### src/rtl/button_enable_debouncer_if.sv
// Push-button side of the debouncer: raw button in, press pulse and debounced level out.
// master drives the raw button and observes the outputs; slave is the debouncer itself.
interface button_enable_debouncer_if;
  logic button_i;
  logic enable_o;
  logic button_level_o;

  modport master (
    output button_i,
    input  enable_o,
    input  button_level_o
  );

  modport slave (
    input  button_i,
    output enable_o,
    output button_level_o
  );
endinterface

### src/rtl/button_enable_debouncer.sv
// Synchronizes and debounces a raw push-button into a one-cycle enable pulse per press plus a clean level.
// Latency SYNC_STAGES+STABLE_CYCLES-1 edges; no backpressure. Auto-repeat: BUTTON_ENABLE_DEBOUNCER_AUTOREPEAT_EN.
module button_enable_debouncer #(
  parameter int SYNC_STAGES   = 2,
  parameter int STABLE_CYCLES = 16,
  parameter int REPEAT_CYCLES = 64
) (
  input  logic                        clock_i,
  input  logic                        reset_i,
  button_enable_debouncer_if.slave    btn
);

  localparam int CW = $clog2(STABLE_CYCLES + 1);

  if (SYNC_STAGES < 2)   begin : g_bad_sync   $error("SYNC_STAGES must be >= 2");   end
  if (STABLE_CYCLES < 1) begin : g_bad_stable $error("STABLE_CYCLES must be >= 1"); end
  if (REPEAT_CYCLES < 1) begin : g_bad_repeat $error("REPEAT_CYCLES must be >= 1"); end

  typedef enum logic [1:0] {
    IDLE         = 2'd0,
    PRESS_WAIT   = 2'd1,
    PRESSED      = 2'd2,
    RELEASE_WAIT = 2'd3
  } state_t;

  logic [SYNC_STAGES-1:0] sync_chain_q, sync_chain_d;
  logic                   sync_q;
  state_t                 state_q, state_d;
  logic [CW-1:0]          cnt_q, cnt_d;
  logic [CW-1:0]          cnt_inc;
  logic                   cnt_done;
  logic                   enable_q, enable_d;
  logic                   level_q, level_d;

`ifdef BUTTON_ENABLE_DEBOUNCER_AUTOREPEAT_EN
  localparam int RW = $clog2(REPEAT_CYCLES + 1);
  logic [RW-1:0]          rpt_q, rpt_d;
`endif

  assign sync_chain_d = {sync_chain_q[SYNC_STAGES-2:0], btn.button_i};
  assign sync_q       = sync_chain_q[SYNC_STAGES-1];

  // The WAIT state is entered with cnt=1, so the limit is met one count early.
  assign cnt_done = (cnt_q >= CW'(STABLE_CYCLES - 1));
  assign cnt_inc  = (cnt_q == CW'(STABLE_CYCLES)) ? cnt_q : cnt_q + 1'b1;

  always_comb begin
    state_d  = state_q;
    cnt_d    = cnt_q;
    enable_d = 1'b0;
    level_d  = level_q;
`ifdef BUTTON_ENABLE_DEBOUNCER_AUTOREPEAT_EN
    rpt_d    = rpt_q;
`endif
    case (state_q)
      IDLE: begin
        if (sync_q) begin
          state_d = PRESS_WAIT;
          cnt_d   = CW'(1);
        end
      end
      PRESS_WAIT: begin
        if (!sync_q) begin
          state_d = IDLE;
          cnt_d   = '0;
        end else if (cnt_done) begin
          state_d  = PRESSED;
          cnt_d    = '0;
          level_d  = 1'b1;
          enable_d = 1'b1;
`ifdef BUTTON_ENABLE_DEBOUNCER_AUTOREPEAT_EN
          rpt_d    = '0;
`endif
        end else begin
          cnt_d = cnt_inc;
        end
      end
      PRESSED: begin
        if (!sync_q) begin
          state_d = RELEASE_WAIT;
          cnt_d   = CW'(1);
        end else begin
`ifdef BUTTON_ENABLE_DEBOUNCER_AUTOREPEAT_EN
          if (rpt_q >= RW'(REPEAT_CYCLES - 1)) begin
            enable_d = 1'b1;
            rpt_d    = '0;
          end else begin
            rpt_d = rpt_q + 1'b1;
          end
`endif
        end
      end
      RELEASE_WAIT: begin
        if (sync_q) begin
          state_d = PRESSED;
          cnt_d   = '0;
`ifdef BUTTON_ENABLE_DEBOUNCER_AUTOREPEAT_EN
          rpt_d   = '0;
`endif
        end else if (cnt_done) begin
          state_d = IDLE;
          cnt_d   = '0;
          level_d = 1'b0;
        end else begin
          cnt_d = cnt_inc;
        end
      end
      default: begin
        state_d = IDLE;
        cnt_d   = '0;
        level_d = 1'b0;
      end
    endcase
  end

  always_ff @(posedge clock_i or posedge reset_i) begin
    if (reset_i) begin
      sync_chain_q <= '0;
      state_q      <= IDLE;
      cnt_q        <= '0;
      enable_q     <= 1'b0;
      level_q      <= 1'b0;
`ifdef BUTTON_ENABLE_DEBOUNCER_AUTOREPEAT_EN
      rpt_q        <= '0;
`endif
    end else begin
      sync_chain_q <= sync_chain_d;
      state_q      <= state_d;
      cnt_q        <= cnt_d;
      enable_q     <= enable_d;
      level_q      <= level_d;
`ifdef BUTTON_ENABLE_DEBOUNCER_AUTOREPEAT_EN
      rpt_q        <= rpt_d;
`endif
    end
  end

  assign btn.enable_o       = enable_q;
  assign btn.button_level_o = level_q;

endmodule

### src/flat_wrapper.sv
// flat-port wrapper written by rule: the top's interface ports become plain ports
module button_enable_debouncer_flat 
#(
  parameter int SYNC_STAGES   = 2,
  parameter int STABLE_CYCLES = 16,
  parameter int REPEAT_CYCLES = 64
)
  (clock_i, reset_i, btn_button_i, btn_enable_o, btn_button_level_o);
  button_enable_debouncer_if btn_i ();
  input  logic clock_i;
  input  logic reset_i;
  input wire logic [$bits(btn_i.button_i)-1:0] btn_button_i;
  output wire logic [$bits(btn_i.enable_o)-1:0] btn_enable_o;
  output wire logic [$bits(btn_i.button_level_o)-1:0] btn_button_level_o;
  assign btn_i.button_i = btn_button_i;
  assign btn_enable_o = btn_i.enable_o;
  assign btn_button_level_o = btn_i.button_level_o;
  button_enable_debouncer #(.SYNC_STAGES(SYNC_STAGES), .STABLE_CYCLES(STABLE_CYCLES), .REPEAT_CYCLES(REPEAT_CYCLES)) u_core (.clock_i(clock_i), .reset_i(reset_i), .btn(btn_i));
endmodule
### config.mk
export PLATFORM = ihp-sg13g2
export DESIGN_NAME = button_enable_debouncer_flat
export DESIGN_NICKNAME = d
export VERILOG_FILES = /design/src/rtl/button_enable_debouncer_if.sv /design/src/rtl/button_enable_debouncer.sv /design/src/flat_wrapper.sv
export SDC_FILE = /design/constraint.sdc
export NUM_CORES = 1
export LEC_CHECK = 0
export BUFFER_PORTS_ARGS = -buffer_cell sg13g2_buf_2
export CAP_MARGIN = 20
export CORE_AREA = 24 24 87 90
export DETAILED_ROUTE_END_ITERATION = 6
export DIE_AREA = 0 0 111 114
export PLACE_DENSITY = 0.4
export SKIP_LAST_GASP = 1
export SYNTH_ARGS = -nofsm -noshare
export SYNTH_HDL_FRONTEND = slang
export SYNTH_SLANG_ARGS = --single-unit
### constraint.sdc
create_clock -name clock_i -period 0.9 [get_ports clock_i]
set_input_delay 0.09 -clock clock_i [delete_from_list [all_inputs] [get_ports clock_i]]
set_output_delay 0.09 -clock clock_i [all_outputs]
set_load 0.03 [all_outputs]
==> impl_metrics.tcl, run 1 <==
set metrics [dict create \
    hp-class "flop to flop" \
    critical_path_required_ps 940 \
    row_count 16 \
    yosysTopAreaCellShare 0.619 \
    ioPinCount 5 \
    routabilityCongestion 0.459 \
    final_cells 50 \
    place_ws_ps 151 \
    cts_buffers 3 \
    setup_tns_ps 0 \
    slew_headroom 0.940 \
    slowest_delay_ps 240 \
    worst_slew_pin_slew_ps 150 \
    drv_fanout 0 \
    finalMaxSlewViolations 0 \
    place_area_um2 858 \
    clock_latency_ps 160 \
    cts_resized 0 \
    clkTransAtPathRegs_ps 60 \
    critPathKind "flop to flop" \
    die_h_um 114 \
    drt-metal2-wl_um 484 \
    period_needed_ps 758 \
    cts-root-buf "buf_2" \
    drc_errors 0 \
    n_antenna_cell 0 \
    fmax_ghz 1.32 \
    dp.final_hpwl_um 835 \
    design_area_um2 902 \
    hold_ws_ps 204 \
    synth_cell_types 16 \
    crit_fanout 6 \
    yosys.area.top_type "dfrbpq_1" \
    clk_path_buf_depth 2 \
    grt_remaining_overflow 0 \
    first_pass_iters 2 \
    leakagePower_nw 184 \
    rsz0062_at_grt "no" \
    cts_tree "built" \
    crit_chain "nand3_1 > or2_1 > mux2_1" \
    wl_per_cell_um 21.3 \
    yosysMostFrequentCell "dfrbpq_1" \
    slowest_stage "dfrbpq_1" \
    path_buf_inv 0 \
    h-tree-depth 1 \
    synth_common_cells "dfrbpq_1 (10), o21ai_1 (5), nand2_1 (4)" \
    area_growth_pct 14.0 \
    fin_worst_skew_ps 0.965 \
    placedCellCount 46 \
    clkSinkCount 10 \
    vias 283 \
    setup_violations 0 \
    final-hold-violation-count 0 \
    synth_flop_cell "dfrbpq_1" \
    drive_gt1_frac 0.160 \
    drv_cap 0 \
    routed-wl-metal3_um 558 \
    cp.arrival_ps 800 \
    min_period_over_period 0.842 \
    dieArea_mm2 0.0127 \
    grt_max_degree 9 \
    worst_slack_ps 142 \
    synth_area_leaders "dfrbpq_1 (62%), o21ai_1 (5.7%), xor2_1 (5.5%)" \
    routed_wl_um 1060 \
    final_antenna_net_count 0 \
    viasPerCell 5.66 \
    coreArea_mm2 0.00380 \
    antenna_found_initial 0 \
    syn_area_per_cell_um2 19.8 \
    route.metal4.wl_um 21 \
    start_kind "flop" \
    final_core_util 0.237 \
    vdd_ir_drop_max_uv 4600 \
    yosys_register_bits 10 \
    netlist_instances 40 \
    tap_cells 0 \
    port_buffers 4 \
    syn_nets 43 \
    fp.dieW_um 111 \
    yosysSeqAreaShare 0.619 \
    path_delay_family "simple AND/OR/NAND/NOR gates" \
    initial_utilization 0.208 \
    p_per_area_mw_per_mm2 915 \
    grt_usage 0.0138 \
    num-nets-final 55 \
    grt_pass1_wl_um 1700 \
    synth_area_um2 791 \
    dr.first_iter.drc_count 28 \
    ys_warn_count 1 \
    endpoint_kind "flop" \
    power_mw 0.825 \
    grt_pass1_vias 287 \
    status "finished, final reports clean" \
]
-- cell type report --
cell class                      count  area, um2
Clock buffer                        3       27.2
Fill cell                         271       2900
Multi-Input combinational cell     27        285
Inverter                            3       16.3
Timing Repair Buffer                7       83.5
Sequential cell                    10        490
-- what timing repair did --
item                      in CTS  in global routing
hold endpoints to repair       0                  1
hold buffers                   0                  1
setup buffers                  0                  0
-- worst paths after layout --
path	startpoint	to	slack (ps)	cells after the start
worst max-delay path	u_core.cnt_q[0]$_DFFE_PP0P_	u_core.state_q[1]$_DFFE_PP0P_	140	3
worst min-delay path	u_core.sync_chain_q[0]$_DFF_PP0_	u_core.sync_chain_q[1]$_DFF_PP0_	200	0
worst max register to register	u_core.cnt_q[0]$_DFFE_PP0P_	u_core.state_q[1]$_DFFE_PP0P_	140	3
worst min register to register	u_core.sync_chain_q[0]$_DFF_PP0_	u_core.sync_chain_q[1]$_DFF_PP0_	200	0
max in group asynchronous	reset_i	u_core.state_q[0]$_DFFE_PP0P_	540	3
min in group asynchronous	reset_i	u_core.cnt_q[1]$_DFFE_PP0P_	240	2
-- placed cells by master, fill, tap and decap left out, types with 2 or more instances in the layout --
cell type / synthesis / layout
buf_2: 0 / 7
dfrbpq_1: 10 / 10
inv_1: 3 / 3
nand2_1: 4 / 4
nand3_1: 3 / 3
nand3b_1: 2 / 2
o21ai_1: 5 / 5
xnor2_1: 2 / 2
xor2_1: 3 / 3
-- cell families after synthesis --
logic type             Yosys count  share of synthesized area
buffers and inverters            3                     0.0206
flip-flops                      10                      0.619
AND/OR/NAND/NOR                 15                      0.177
XOR/XNOR                         5                     0.0917
AO/OA/AOI/OAI                    6                     0.0688
multiplexers                     1                     0.0229
-- registers in the layout, summed over array words and instances, names as in the netlist --
signal and count:
u_core.cnt_q 4, u_core.state_q 2, u_core.sync_chain_q 2, u_core.btn.button_level_o 1, u_core.btn.enable_o 1
-- where the power goes --
part | internal, mW | switching (mW)
Clock | 0.0663 | 0.0886
Sequential | 0.611 | 0.0164
Combinational | 0.0250 | 0.0183
-- routing by layer --
metal   track usage  vias to the layer above  part of all wire
Metal5            0                        -                 0
Metal4            0                        0             0.020
Metal3       0.0273                        2              0.52
Metal2       0.0278                      116              0.46
Metal1            -                      165                 -
Note: power is estimated with default switching activity, not from simulation.
==> run 2: changes to the inputs <==
==> constraint.sdc (replaced) <==
create_clock -name clock_i -period 0.8 [get_ports clock_i]
set_input_delay 0.08 -clock clock_i [delete_from_list [all_inputs] [get_ports clock_i]]
set_output_delay 0.08 -clock clock_i [all_outputs]
set_load 0.03 [all_outputs]
==> impl_metrics.tcl, run 2 (synthesis gave the netlist of run 1 again) <==
set metrics [dict create \
    status "finished, final reports clean" \
    place_area_um2 858 \
    num-nets-final 59 \
    grt_pass1_vias 316 \
    dp.final_hpwl_um 850 \
    grt_remaining_overflow 0 \
    clkTransAtPathRegs_ps 60 \
    worst_slew_pin_slew_ps 156 \
    cp.arrival_ps 790 \
    largest_reg_flops 4 \
    viasPerCell 5.50 \
    fmax_ghz 1.33 \
    p_per_area_mw_per_mm2 1010 \
    initial_utilization 0.208 \
    nFillCells 275 \
    start_kind "flop" \
    multiInputGateArea_um2 285 \
    antenna_found_initial 0 \
    cts_tree "built" \
    n_antenna_cell 0 \
    vias 297 \
    fp.dieW_um 111 \
    slew_headroom 0.938 \
    drv_fanout 0 \
    finalMaxSlewViolations 0 \
    wl_per_cell_um 21.7 \
    period_needed_ps 753 \
    clk_path_buf_depth 2 \
    leakagePower_nw 182 \
    final_antenna_net_count 0 \
    fin_worst_skew_ps 4.26 \
    grt_usage 0.0144 \
    mostFrequentLayoutCells "buf_2 (9), dfrbpq_1 (8), o21ai_1 (5)" \
    first_pass_iters 3 \
    ioPinCount 5 \
    setup_violations 0 \
    coreArea_mm2 0.00380 \
    area_growth_pct 16.5 \
    vdd_ir_drop_max_uv 3170 \
    tap_cells 0 \
    clkSinkCount 10 \
    drv_cap 0 \
    regMostFlops "u_core.cnt_q" \
    hp-class "input port to asynchronous set/reset pin" \
    reg_top3 "u_core.cnt_q x4, u_core.state_q x2, u_core.sync_chain_q x2" \
    ff_latch_area_um2 494 \
    row_count 16 \
    routabilityCongestion 0.459 \
    critical_path_required_ps 830 \
    dr.first_iter.drc_count 25 \
    die_h_um 114 \
    critPathKind "flop to flop" \
    placedCellCount 48 \
    h-tree-depth 1 \
    cts-root-buf "buf_2" \
    design_area_um2 922 \
    dieArea_mm2 0.0127 \
    rsz0062_at_grt "no" \
    drc_errors 0 \
    routed_wl_um 1170 \
    endpoint_kind "flop" \
    grt_max_degree 9 \
    drive_gt1_frac 0.204 \
    port_buffers 4 \
    crit_fanout 5 \
    grt_pass1_wl_um 1840 \
    final_cells 54 \
    cts_buffers 3 \
    min_period_over_period 0.941 \
    final_common_cell "buf_2" \
    clock_latency_ps 160 \
    final-hold-violation-count 0 \
]
[run 2: cell count changes in the layout (fill, tap and decap cells not counted), sizes merged]
cell / previous run / this run
buf: 9 / 13
[run 2: layout make-up]
cell class              count  share of cell area
inverters                   3              0.0177
multi-input cells          27               0.309
flip-flops and latches     10               0.535
clock buffers               3              0.0295
repair buffers             11               0.108
[run 2: report_power, final]
group | switching (mW) | total (mW) | internal [mW]
logic | 0.0304 | 0.0612 | 0.0308
clock network | 0.0985 | 0.173 | 0.0746
registers | 0.0118 | 0.700 | 0.688
total | 0.141 | 0.935 | 0.794
[run 2: through the flow]
step | setup slack [ps] | TNS [ps] | hold slack (ps) | util | power [mW]
5_1_grt | 0.493 | 0 | 156 | 0.242 | 0.961
4_1_cts | 2.52 | 0 | 154 | 0.241 | 0.937
3_5_place_dp | 2.19 | 0 | 172 | 0.226 | 0.764
6_report | 46.9 | 0 | 155 | 0.242 | 0.935
3_3_place_gp | -15.7 | -15.7 | 172 | 0.226 | 0.766
2_1_floorplan | 117 | 0 | 112 | - | 0.744
[run 2: what timing repair did]
action | CTS | global route
pin swaps | 1 | 1
setup buffers | 2 | 0
gates resized for setup | 0 | 2
endpoints found under the hold margin | 1 | 0
setup endpoints to repair | 2 | 2
hold buffers | 1 | 0
[run 2: per-layer routing]
layer	wire, um	GRT usage	part of all wire
Metal2	581	0.0285	0.50
Metal3	591	0.0287	0.50
Metal4	0	0	0
Metal5	0	0	0
[run 2: final timing paths]
| check | from | end | slack, ps | depth (start not counted) |
|---|---|---|---|---|
| setup / recovery | u_core.sync_chain_q[1]$_DFF_PP0_ | u_core.cnt_q[1]$_DFFE_PP0P_ | 50 | 4 |
| hold / removal | reset_i | u_core.cnt_q[1]$_DFFE_PP0P_ | 160 | 2 |
| setup reg to reg | u_core.sync_chain_q[1]$_DFF_PP0_ | u_core.cnt_q[1]$_DFFE_PP0P_ | 50 | 4 |
| hold reg to reg | u_core.sync_chain_q[0]$_DFF_PP0_ | u_core.sync_chain_q[1]$_DFF_PP0_ | 200 | 0 |
| max in group asynchronous | reset_i | u_core.btn.button_level_o$_DFFE_PP0P_ | 430 | 3 |
| min in group clock_i | u_core.sync_chain_q[0]$_DFF_PP0_ | u_core.sync_chain_q[1]$_DFF_PP0_ | 200 | 0 |
[run 2: worst max-delay path, stage by stage, from the launching register on]
cell	delay [ps]
dfrbpq_2	220
xor2_1	160
buf_2	120
nand3_1	80
o21ai_1	50
